## config.mk

```make
export PLATFORM = ihp-sg13g2
export DESIGN_NAME = imem_ctrl
export DESIGN_NICKNAME = d
export VERILOG_FILES = /design/src/rtl/imem_ctrl.sv
export SDC_FILE = /design/constraint.sdc
export NUM_CORES = 1
export LEC_CHECK = 0
export ABC_AREA = 1
export BUFFER_PORTS_ARGS = -buffer_cell sg13g2_buf_4
export CAP_MARGIN = 20
export CORE_MARGIN = 20
export CORE_UTILIZATION = 48
export DETAILED_ROUTE_END_ITERATION = 10
export PLACE_DENSITY = 0.83
export SLEW_MARGIN = 5
export SYNTH_ARGS = -nofsm -noshare
export SYNTH_HDL_FRONTEND = slang
export SYNTH_SLANG_ARGS = --single-unit
export TNS_END_PERCENT = 20
```

## constraint.sdc

```tcl
create_clock -name clk -period 2.9 [get_ports clk]
set_clock_uncertainty 0.1 [all_clocks]
set_input_delay 0.29 -clock clk [delete_from_list [all_inputs] [get_ports clk]]
set_output_delay 0.29 -clock clk [all_outputs]
set_load 0.03 [all_outputs]
```

## src/rtl/imem_ctrl.sv

```systemverilog
`timescale 1ns / 1ps
// Instruction memory controller. It assembles a byte-stream image into
// 32-bit words, writes them into a synchronous-read memory, and then serves
// core instruction fetches with 1-cycle latency until a reload is requested.
module imem_ctrl #(
   parameter int unsigned REG_SIZE       = 32,
   parameter int unsigned MEM_SIZE_IN_KB = 1,
   parameter int unsigned NO_OF_WORDS    = MEM_SIZE_IN_KB * 1024 / 4,
   localparam int unsigned AW            = $clog2(NO_OF_WORDS)
) (
   input  logic                clk,
   input  logic                rst_n,
   // Loader byte stream
   input  logic                ld_valid_i,
   input  logic [7:0]          ld_byte_i,
   input  logic                ld_last_i,
   output logic                ld_ready_o,
   input  logic                reload_i,
   // Core fetch port
   input  logic                fetch_req_i,
   input  logic [REG_SIZE-1:0] fetch_addr_i,
   output logic                fetch_gnt_o,
   output logic                fetch_rvalid_o,
   output logic [REG_SIZE-1:0] fetch_rdata_o,
   output logic                fetch_misalign_o,
   // Status
   output logic                core_en_o,
   output logic                ld_err_o,
   output logic [AW:0]         ld_words_o,
   // Memory port
   output logic                mem_we_o,
   output logic [AW-1:0]       mem_addr_o,
   output logic [REG_SIZE-1:0] mem_wdata_o,
   input  logic [REG_SIZE-1:0] mem_rdata_i
);

   typedef enum logic [1:0] {StLoad, StWrite, StRun, StDrain} state_e;

   localparam logic [AW:0] FullPtr = (AW + 1)'(NO_OF_WORDS);

   state_e              state_q, state_d;
   logic [AW:0]         ptr_q, ptr_d;
   logic [1:0]          cnt_q, cnt_d;
   logic [REG_SIZE-1:0] asm_q, asm_d;
   logic                last_q, last_d;
   logic                err_q, err_d;
   logic [AW:0]         words_q, words_d;
   logic                pend_q, pend_d;
   logic                mis_q, mis_d;
   logic [REG_SIZE-1:0] rdata_q, rdata_d;

   logic byte_acc;
   logic ptr_full;
   logic gnt;

   // Only the word-index bits of the fetch address matter; the rest wrap.
   logic unused_addr_bits;
   assign unused_addr_bits = ^fetch_addr_i[REG_SIZE-1:AW+2];

   assign byte_acc = (state_q == StLoad) && ld_valid_i;
   assign ptr_full = (ptr_q == FullPtr);

   // State register
   always_ff @(posedge clk or negedge rst_n) begin
      if (!rst_n) begin
         state_q <= StLoad;
      end else begin
         state_q <= state_d;
      end
   end

   // Next-state logic
   always_comb begin
      state_d = state_q;
      unique case (state_q)
         StLoad: begin
            if (byte_acc && ((cnt_q == 2'd3) || ld_last_i)) state_d = StWrite;
         end
         StWrite: state_d = last_q ? StRun : StLoad;
         StRun: begin
            if (reload_i) state_d = pend_q ? StDrain : StLoad;
         end
         StDrain: begin
            if (!pend_q) state_d = StLoad;
         end
         default: state_d = StLoad;
      endcase
   end

   // Output decode; memory port is shared between image writes and fetches
   always_comb begin
      ld_ready_o       = (state_q == StLoad);
      core_en_o        = (state_q == StRun);
      gnt              = (state_q == StRun) && !reload_i && fetch_req_i;
      fetch_gnt_o      = gnt;
      fetch_rvalid_o   = pend_q;
      fetch_rdata_o    = pend_q ? mem_rdata_i : rdata_q;
      fetch_misalign_o = mis_q;
      ld_err_o         = err_q;
      ld_words_o       = words_q;
      mem_we_o         = 1'b0;
      mem_addr_o       = '0;
      mem_wdata_o      = '0;
      if (state_q == StWrite) begin
         mem_we_o    = !ptr_full;
         mem_addr_o  = ptr_q[AW-1:0];
         mem_wdata_o = asm_q;
      end else if (gnt) begin
         mem_addr_o = fetch_addr_i[AW+1:2];
      end
   end

   // Datapath next-state: word assembly, pointer, status and fetch return
   always_comb begin
      ptr_d   = ptr_q;
      cnt_d   = cnt_q;
      asm_d   = asm_q;
      last_d  = last_q;
      err_d   = err_q;
      words_d = words_q;
      pend_d  = gnt;
      mis_d   = gnt ? (fetch_addr_i[1:0] != 2'b00) : mis_q;
      rdata_d = pend_q ? mem_rdata_i : rdata_q;

      if (byte_acc) begin
         asm_d = asm_q | (REG_SIZE'(ld_byte_i) << {cnt_q, 3'b000});
         cnt_d = cnt_q + 2'd1;
         if (ld_last_i) last_d = 1'b1;
      end

      if (state_q == StWrite) begin
         asm_d  = '0;
         cnt_d  = '0;
         last_d = 1'b0;
         // On overflow the pointer saturates so ld_words_o reports capacity
         if (ptr_full) begin
            err_d = 1'b1;
         end else begin
            ptr_d = ptr_q + 1'b1;
         end
         if (last_q) words_d = ptr_d;
      end

      // Returning to load mode starts a fresh image
      if ((state_q == StRun || state_q == StDrain) && state_d == StLoad) begin
         ptr_d  = '0;
         cnt_d  = '0;
         asm_d  = '0;
         last_d = 1'b0;
         err_d  = 1'b0;
      end
   end

   // Datapath registers
   always_ff @(posedge clk or negedge rst_n) begin
      if (!rst_n) begin
         ptr_q   <= '0;
         cnt_q   <= '0;
         asm_q   <= '0;
         last_q  <= 1'b0;
         err_q   <= 1'b0;
         words_q <= '0;
         pend_q  <= 1'b0;
         mis_q   <= 1'b0;
         rdata_q <= '0;
      end else begin
         ptr_q   <= ptr_d;
         cnt_q   <= cnt_d;
         asm_q   <= asm_d;
         last_q  <= last_d;
         err_q   <= err_d;
         words_q <= words_d;
         pend_q  <= pend_d;
         mis_q   <= mis_d;
         rdata_q <= rdata_d;
      end
   end

endmodule
```

==> impl_metrics.ini, run 1 <==
[critical_path]
crit_path_start_kind = flip-flop
r2r_setup_slack_ps = 1310
end_kind = primary output
crit-reg2reg-launch = fetch_rvalid_o
data_arrival_time_of_the_worst_path_ps = 1670
timing.critical_path.cells = buf_1 > buf_1 > buf_1 > mux2_1 > buf_4
rr_endpoint = asm_q[3]
critical_path.max_fanout = 8
rr_worst_depth = 11
crit_path_kind = flip-flop to primary output
cp_data_required_time_ps = 2510
crit_top_cell = buf_1
cpMaxStageDelayCell = dfrbpq_1
timing.critical_path.slowest_cell_delay_ps = 290

[sta]
pins_over_their_fanout_limit = 1
drv_slew = 0
final_min_period_over_clock_period_pct = 70.9
final-hold-violation-count = 0
worst_hold_margin_ps = 59.7
total_negative_slack_for_setup_checks_ps = 0
fmaxAchievable_mhz = 486
slew-limit-headroom_pct = 91.1
rsz0062_at_grt = no
setup-violations-final = 0
worst-slew-pin-transition_ps = 224
post-route-min-period_ps = 2060

[route]
drt_first_iter_violations = 146
post_drt_wl_per_cell_um = 27.6
ant_nets = 0
drt_pre_antenna_iters = 4
metal3RoutedLength_um = 7540
route.top_layer_used = Metal4
drt_wl_total_um = 15200
routed-wl-metal4_um = 87
vias = 3142
wl_metal2_um = 7610
via_per_inst = 5.70
detail_route.drc_violations = 0

[synth]
synth_cell_type_count = 27
synth_compound_gate_area_share_pct = 7.73
yosysWarnings = 1
synth.top_cell.area_share_pct = 62.2
syn-num-nets = 443
synth.mux.area_fraction_pct = 8.71
yosys.area.top_type = dfrbpq_1
synth_area_leaders = dfrbpq_1 (62%), mux2_1 (8.7%), nor2b_1 (5.4%)
synthXorXnorAreaFrac_pct = 0.819
portion_of_the_post_synthesis_area_used_by_sequential_elements_pct = 62.2
postSynthRegisterBits = 90
syn_inst = 365
total_standard_cell_area_after_synthesis_um2 = 7090
synth_simple_gate_area_share_pct = 16.8
synth_comb_area_leader = simple AND/OR/NAND/NOR gates
post_synth.cell_area_avg_um2 = 19.4

[flow_run]
max_cap_viol_count = 0

[place]
placed_cell_area_um2 = 9270
port_buf_inserts = 143
hpwlAfterDp_um = 12700
gp_congestion = 0.579

[layout]
insertedDiodeCount = 0
area_growth_pct = 36.8
final_cell_area_um2 = 9690
fillerInstances = 636
seqCellArea_um2 = 4410
drive_gt1_share_pct = 31.4
final_nets = 625
multi_input_logic_area_um2 = 2410

[floorplanning]
die_h_um = 161
initial_utilization_pct = 50.0
number_of_placement_rows = 31
pin_count = 166
die_area_um2 = 26100
n_tap_cell = 0
core-area_um2 = 14200
dieWidth_um = 161

[cts]
path_clk_slew_ps = 30
cts_root_buffer = buf_4
cts_htree_levels = 4
post_cts.repair.setup_buffers = 0
clock_path_buffers = 2
tritoncts_num_sinks = 90
number_of_cts_inserted_buffers = 17
tritoncts = done
post_cts_resized = 0
postCtsHoldBufs = 0
clock_latency_of_the_later_clocked_register_in_the_worst_skew_pair_ps = 320

[min_path]
min_delay_worst_endpoint = asm_q[28]
hold_path_class = input pin to flip-flop
min-delay-start = ld_byte_i[4]
whs_path_depth = 3

[global_routing]
antenna_found_initial = 0
grt_use_total_pct = 8.08
first_pass_grt_wire_length_um = 23700
globalRoute.totalOverflow = 0
maximum_number_of_pins_on_one_net_before_global_route_repair = 17
via_count_of_the_first_global_routing_pass = 3364

[power_and_ir_drop]
power-per-cell-area_nw_per_um2 = 505
power.ir.vdd_worst_uv = 11100
design_power_total_mw = 4.89
static-leakage-power_nw = 364

[status]
run_status = complete, but fails checks
failed_checks = max-fanout violations
[synth_stat cells]
cell and instances:
dfrbpq_1 90, nor2_1 47, nor2b_1 42, a21oi_1 41, mux2_1 34, nand2_1 28
inv_1 20, o21ai_1 18, buf_1 8, nor2_2 7, nand3_1 5, nor3_1 4
xnor2_1 4, buf_4 3, nand2b_1 2, a21o_1 1, and3_1 1, buf_2 1
buf_8 1, inv_2 1, inv_4 1, nand2_2 1, nand2b_2 1, nand3b_1 1
nor2b_2 1, nor3_2 1, nor4_1 1
[layout make-up]
type	count	area share [%]
Clock buffer	17	4.04
Inverter	22	1.31
Timing Repair Buffer	176	23.9
Sequential cell	90	45.5
Clock inverter	6	0.337
Multi-Input combinational cell	240	24.9
[worst max-delay path by stage]
| stage | startpoint | endpoint | slack (ps) | cells past startpoint |
|---|---|---|---|---|
| 6_report | fetch_rvalid_o | fetch_rdata_o[22] | 840 | 5 |
| 5_1_grt | fetch_rvalid_o | fetch_rdata_o[22] | 650 | 5 |
| 4_1_cts | fetch_rvalid_o | fetch_rdata_o[27] | 790 | 5 |
| 3_5_place_dp | fetch_rvalid_o | fetch_rdata_o[26] | 1150 | 5 |
| 3_3_place_gp | fetch_rvalid_o | fetch_rdata_o[27] | 1170 | 5 |
| 2_1_floorplan | reload_i | mem_addr_o[0] | 1560 | 4 |
[kinds of logic after synthesis]
family                 after synthesis
AO/OA/AOI/OAI                       60
buffers and inverters               35
flip-flops                          90
AND/OR/NAND/NOR                    142
XOR/XNOR                             4
multiplexers                        34
[metal layers]
metal	global-route usage (%)	up-vias
Metal5	0	-
Metal4	0	0
Metal3	14.3	22
Metal2	18.5	1482
Metal1	-	1638
[worst max-delay path: cells and delay by family (launching register included)]
| kind | cells | cell delay [ps] |
|---|---|---|
| buf+inv | 4 | 820 |
| flops | 1 | 290 |
| mux | 1 | 230 |
[metrics by stage]
stage          utilization (%)  std cells  setup WS (ps)
6_report                  68.4        551            843
4_1_cts                   68.4        551            788
5_1_grt                   68.4        551            651
3_5_place_dp              65.4        528           1150
2_1_floorplan                -        365           1560
3_3_place_gp              65.4        528           1170
[report_power, final]
part	internal, mW	switching [mW]	total (mW)
Sequential	2.40	0.173	2.58
Combinational	0.709	0.884	1.59
Clock	0.421	0.297	0.718
[cells in the final DEF, fill, tap and decap left out, types with 2 or more instances in the layout]
cell type    n
o21ai_1     18
nand3_1      5
buf_1       33
xnor2_1      4
nor3_1       4
inv_1       26
dfrbpq_1    90
buf_8       16
nor2b_1     42
mux2_1      34
nor2_2       7
a21oi_1     41
nand2_1     28
nand2b_1     2
buf_4      144
nor2_1      47
[registers in the layout (all words and copies together), names as in the netlist]
signal	cells
ld_words_o	9
cnt_q	2
last_q	1
fetch_rvalid_o	1
asm_q	32
ld_err_o	1
rdata_q	32
fetch_misalign_o	1
state_q	2
ptr_q	9
No activity file was read; power rests on OpenSTA's default activity.
==> run 2: changes to the inputs <==
ABC_AREA = 0   (was 1)
CORE_UTILIZATION = 45   (was 48)
PLACE_DENSITY = 0.81   (was 0.83)
clock period = 1.83 ns   (was 2.9 ns; I/O delays follow)
==> run 2 against run 1 <==
Effect of this change: the run still ends with max-fanout violations unresolved; first-iteration DRC count increased by 6.2%; die area increased by 7.9%; sequential share of layout area decreased by 4.2 points; largest power group unchanged; hold slack got worse by 18 ps; synthesized cell count increased by 3.6%; total power increased by 49%; critical path type unchanged.
==> impl_metrics.ini, run 2 <==
[status]
run_status = complete, but fails checks
failed_checks = max-fanout violations

[route]
drt_pre_antenna_iters = 4
vias = 3439
via_per_inst = 5.62
ant_nets = 0
drt_first_iter_violations = 155
detail_route.drc_violations = 0
metal3RoutedLength_um = 6990
wl_metal2_um = 10100
routed-wl-metal4_um = 188
post_drt_wl_per_cell_um = 28.2
drt_wl_total_um = 17300

[floorplanning]
initial_utilization_pct = 46.3
dieWidth_um = 168
core-area_um2 = 15900
die_h_um = 168
pin_count = 166
number_of_placement_rows = 33
die_area_um2 = 28100
n_tap_cell = 0

[critical_path]
rr_endpoint = fetch_misalign_o
rr_worst_depth = 7
data_arrival_time_of_the_worst_path_ps = 1370
timing.critical_path.slowest_cell_delay_ps = 200
cpMaxStageDelayCell = dfrbpq_1
end_kind = primary output
critical_path.max_fanout = 8
r2r_setup_slack_ps = 310
cp_data_required_time_ps = 1550
crit_path_start_kind = flip-flop
crit_top_cell = inv_1
crit-reg2reg-launch = state_q[1]
timing.critical_path.cells = buf_1 > inv_1 > nor4_2 > buf_2 > a22oi_1 > inv_1 > buf_4
crit_path_kind = flip-flop to primary output

[place]
gp_congestion = 0.554
port_buf_inserts = 143
hpwlAfterDp_um = 13300
placed_cell_area_um2 = 9510

[cts]
clock_path_buffers = 2
tritoncts = done
path_clk_slew_ps = 30
tritoncts_num_sinks = 90
cts_root_buffer = buf_4
number_of_cts_inserted_buffers = 17
clock_latency_of_the_later_clocked_register_in_the_worst_skew_pair_ps = 330
cts_htree_levels = 4

[synth]
syn-num-nets = 456
yosys.area.top_type = dfrbpq_1
postSynthRegisterBits = 90
total_standard_cell_area_after_synthesis_um2 = 7340
syn_inst = 378
yosysMostFrequentCell = dfrbpq_1
yosysWarnings = 1
commonest_register_cell_after_synthesis = dfrbpq_1
synth_area_leaders = dfrbpq_1 (60%), mux2_1 (8.2%), a21oi_1 (4.7%)
post_synth.cell_area_avg_um2 = 19.4
synth.top_cell.area_share_pct = 60.0
synth_cell_type_count = 30
synth_top_cells_by_count = dfrbpq_1 (90), nor2_1 (44), a21oi_1 (38)
portion_of_the_post_synthesis_area_used_by_sequential_elements_pct = 60.0

[sta]
slew-limit-headroom_pct = 81.2
post-route-min-period_ps = 1650
rsz0062_at_grt = no
final-hold-violation-count = 0
worst_hold_margin_ps = 42.0
fmaxAchievable_mhz = 604
pins_over_their_fanout_limit = 1
total_negative_slack_for_setup_checks_ps = 0
drv_slew = 0
worst-slew-pin-transition_ps = 471
setup-violations-final = 0
final_min_period_over_clock_period_pct = 90.4

[min_path]
whs_path_depth = 3
min_delay_worst_endpoint = fetch_rvalid_o
min-delay-start = reload_i
hold_path_class = input pin to flip-flop

[power_and_ir_drop]
design_power_total_mw = 7.31
static-leakage-power_nw = 424
power-per-cell-area_nw_per_um2 = 685
power.ir.vdd_worst_uv = 10400

[global_routing]
via_count_of_the_first_global_routing_pass = 3723
globalRoute.totalOverflow = 0
first_pass_grt_wire_length_um = 26800
maximum_number_of_pins_on_one_net_before_global_route_repair = 17
antenna_found_initial = 0
grt_use_total_pct = 8.41

[layout]
final_core_util_pct = 67.3
reg_top3 = asm_q x32, rdata_q x32
area_growth_pct = 45.4
final_cell_mix = buf_4 (144), dfrbpq_1 (90), nor2_1 (44), dlygate4sd3_1 (44), buf_1 (44)
final_cell_area_um2 = 10700
final_common_cell = buf_4
drive_gt1_share_pct = 27.8
final_nets = 686
insertedDiodeCount = 0

[flow_run]
max_cap_viol_count = 0
[run 2: changes by cell type after synthesis, moves of 5 or more]
| cell | change |
|---|---|
| a22oi_1 | +7 |
| buf_1 | +5 |
| nor2_2 | -7 |
| xnor2_1 | +6 |
| and2_1 | +25 |
| nand3_1 | +6 |
| inv_1 | +5 |
| nand2_1 | -14 |
| nor2b_1 | -33 |
[run 2: layout make-up]
class,count,area [um2]
Multi-Input combinational cell,240,2560
Inverter,25,136
Clock buffer,17,392
Fill cell,719,5190
Clock inverter,6,32.7
Timing Repair Buffer,234,3140
Sequential cell,90,4410
[run 2: how the worst max path moves through the flow]
stage / end / slack [ps] / startpoint / cells after the start
5_1_grt: mem_addr_o[2] / 30 / state_q[0] / 6
4_1_cts: mem_addr_o[2] / 20 / state_q[0] / 6
2_1_floorplan: mem_addr_o[1] / 570 / state_q[1] / 5
3_3_place_gp: mem_addr_o[1] / 440 / state_q[0] / 6
3_5_place_dp: mem_addr_o[2] / 400 / state_q[0] / 6
6_report: mem_addr_o[5] / 180 / state_q[1] / 7
[run 2: metal layers]
metal,up-vias,share of wire (%),global-route usage [%]
Metal1,1809,-,-
Metal2,1584,58,22.6
Metal3,46,41,12.3
Metal5,-,0,0
Metal4,0,1.1,0
[run 2: logic make-up (layout without fill, tap and decap cells)]
family | Yosys count | count (layout) | share of synthesized area, %
AO/OA/AOI/OAI | 70 | 70 | 9.14
buffers and inverters | 48 | 282 | 5.24
XOR/XNOR | 12 | 12 | 2.37
multiplexers | 33 | 33 | 8.15
AND/OR/NAND/NOR | 125 | 125 | 15.0
flip-flops | 90 | 90 | 60.0
[run 2: critical path: cells and delay by family, from the launching register on]
family	cells	cell delay, ps
DFF	1	200
AOI/OAI and AO/OA	1	90
buffers and inverters	5	590
and+or+nand+nor	1	170
[run 2: where the power goes]
| part | internal (mW) | switching [mW] | total, mW |
|---|---|---|---|
| clock network | 0.668 | 0.482 | 1.15 |
| registers | 3.67 | 0.239 | 3.91 |
| logic | 1.00 | 1.24 | 2.24 |
| total | 5.35 | 1.96 | 7.31 |
[run 2: per-stage QoR]
| stage | setup WS (ps) | cells |
|---|---|---|
| floorplan | 567 | 378 |
| global placement | 438 | 545 |
| detailed placement | 395 | 545 |
| CTS | 22.1 | 612 |
| global route | 34.5 | 612 |
| finish | 175 | 612 |
[run 2: repair_timing]
item | 4_1_cts | 5_1_grt
hold endpoints to repair | 61 | 0
resized for setup | 0 | 3
hold buffers | 44 | 0
endpoints found under the setup margin | 0 | 15
setup buffers | 0 | 0
==> run 3: changes to the inputs <==
MAX_ROUTING_LAYER = Metal4   (was unset)
REMOVE_ABC_BUFFERS = 1   (was unset)
==> run 3 against run 2 <==
Effect of this change: largest cell class unchanged; core utilization is 0.091 points higher; total power fell by 0.13%; the run still ends with max-fanout violations unresolved; first-iteration DRC count is 12% lower; critical endpoint is now mem_wdata_o[25]; cell area grew 0.14%; setup slack got worse by 24 ps; critical path type unchanged; flip-flop and latch count unchanged; via count is 0.84% lower; die area is the same.
==> impl_metrics.ini, run 3 (same netlist as run 2, synthesis figures left out) <==
[min_path]
min-delay-start = reload_i
whs_path_depth = 3
hold_path_class = input pin to flip-flop
min_delay_worst_endpoint = fetch_rvalid_o

[critical_path]
crit_path_kind = flip-flop to primary output
timing.critical_path.slowest_cell_delay_ps = 220
end_kind = primary output
crit_path_start_kind = flip-flop
timing.critical_path.buf_inv = 4
rr_endpoint = fetch_misalign_o
critical_path.max_fanout = 7
crit-reg2reg-launch = state_q[1]
path_depth = 6
path_delay_family = buffers and inverters
cp_data_required_time_ps = 1550
cpMaxStageDelayCell = dfrbpq_1
data_arrival_time_of_the_worst_path_ps = 1400
rr_worst_depth = 6
timing.critical_path.cells = buf_1 > nand2b_1 > buf_1 > buf_1 > nor2_1 > buf_4
crit_top_cell = buf_1
r2r_setup_slack_ps = 420

[layout]
drive_gt1_share_pct = 27.1
seqCellArea_um2 = 4410
area_growth_pct = 45.6
multi_input_logic_area_um2 = 2550
insertedDiodeCount = 0
final_nets = 690
final_core_util_pct = 67.4
final_cell_mix = buf_4 (144), dfrbpq_1 (90), buf_1 (50)
final_common_cell = buf_4
reg_top3 = asm_q x32, rdata_q x32
fillerInstances = 719

[floorplanning]
pin_count = 166
n_tap_cell = 0
die_area_um2 = 28100
dieWidth_um = 168
die_h_um = 168
initial_utilization_pct = 46.3
number_of_placement_rows = 33
core-area_um2 = 15900

[place]
port_buf_inserts = 143
pre_cts_slack_ps = 434
gp_congestion = 0.702
hpwlAfterDp_um = 13200

[route]
vias = 3410
ant_nets = 0
metal3RoutedLength_um = 6870
drt_pre_antenna_iters = 4
detail_route.drc_violations = 0
via_per_inst = 5.54
post_drt_wl_per_cell_um = 27.5
drt_first_iter_violations = 136
drt_wl_total_um = 16900
wl_metal2_um = 9900
routed-wl-metal4_um = 158

[global_routing]
globalRoute.totalOverflow = 0
antenna_found_initial = 0
first_pass_grt_wire_length_um = 26300
grt_use_total_pct = 11.5
maximum_number_of_pins_on_one_net_before_global_route_repair = 17
via_count_of_the_first_global_routing_pass = 3710

[status]
run_status = complete, but fails checks
failed_checks = max-fanout violations

[sta]
setup-violations-final = 0
worst_hold_margin_ps = 26.2
rsz0062_at_grt = no
final_min_period_over_clock_period_pct = 91.7
slew-limit-headroom_pct = 80.2
post-route-min-period_ps = 1680
pins_over_their_fanout_limit = 1
drv_slew = 0
fin_ws_ps = 152
worst-slew-pin-transition_ps = 497
final-hold-violation-count = 0
total_negative_slack_for_setup_checks_ps = 0
fmaxAchievable_mhz = 596

[cts]
cts_root_buffer = buf_4
tritoncts_num_sinks = 90
number_of_cts_inserted_buffers = 17
cts_htree_levels = 4
path_clk_slew_ps = 30
clock_path_buffers = 2
tritoncts = done
clock_latency_of_the_later_clocked_register_in_the_worst_skew_pair_ps = 330

[power_and_ir_drop]
static-leakage-power_nw = 423
power.ir.vdd_worst_uv = 6040
power-per-cell-area_nw_per_um2 = 683
design_power_total_mw = 7.30

[flow_run]
max_cap_viol_count = 0
## run 3: cell count changes in the layout (fill, tap and decap cells not counted), sizes merged
cell	change
buf	+4
## run 3: final cells by class
type / instances / area share [%]
Clock buffer: 17 / 3.67
Clock inverter: 6 / 0.306
Inverter: 25 / 1.27
Multi-Input combinational cell: 240 / 23.9
Sequential cell: 90 / 41.2
Timing Repair Buffer: 238 / 29.6
## run 3: metrics by stage
stage	cell area, um2	instances
4_1_cts	10700	616
2_1_floorplan	7090	355
3_5_place_dp	9540	549
5_1_grt	10700	616
6_report	10700	616
3_3_place_gp	9540	549
## run 3: tightest hold or removal path: stages
cell    delay [ps]
buf_4           70
nor4_1          50
buf_1          100
## run 3: routing by layer
metal | share of wire [%] | GRT usage (%)
Metal4 | 0.93 | 0
Metal3 | 41 | 11.8
Metal5 | 0 | -
Metal2 | 58 | 22.6
## run 3: worst max-delay path by stage
stage / startpoint / to / slack [ps]
2_1_floorplan: state_q[1] / mem_addr_o[0] / 6
3_3_place_gp: state_q[0] / mem_addr_o[5] / 460
3_5_place_dp: state_q[0] / mem_addr_o[4] / 430
4_1_cts: state_q[0] / mem_addr_o[4] / 70
5_1_grt: state_q[1] / mem_wdata_o[29] / 10
6_report: state_q[1] / mem_wdata_o[25] / 150
## run 3: power by group
part	internal, mW	switching [mW]
Combinational	1.00	1.23
Sequential	3.67	0.239
Clock	0.668	0.483
Total	5.35	1.95
## run 3: timing repair
item,in CTS,in global routing
setup buffers,0,0
setup endpoints to repair,0,17
hold endpoints to repair,61,0
gates resized for setup,0,1
hold buffers,44,0
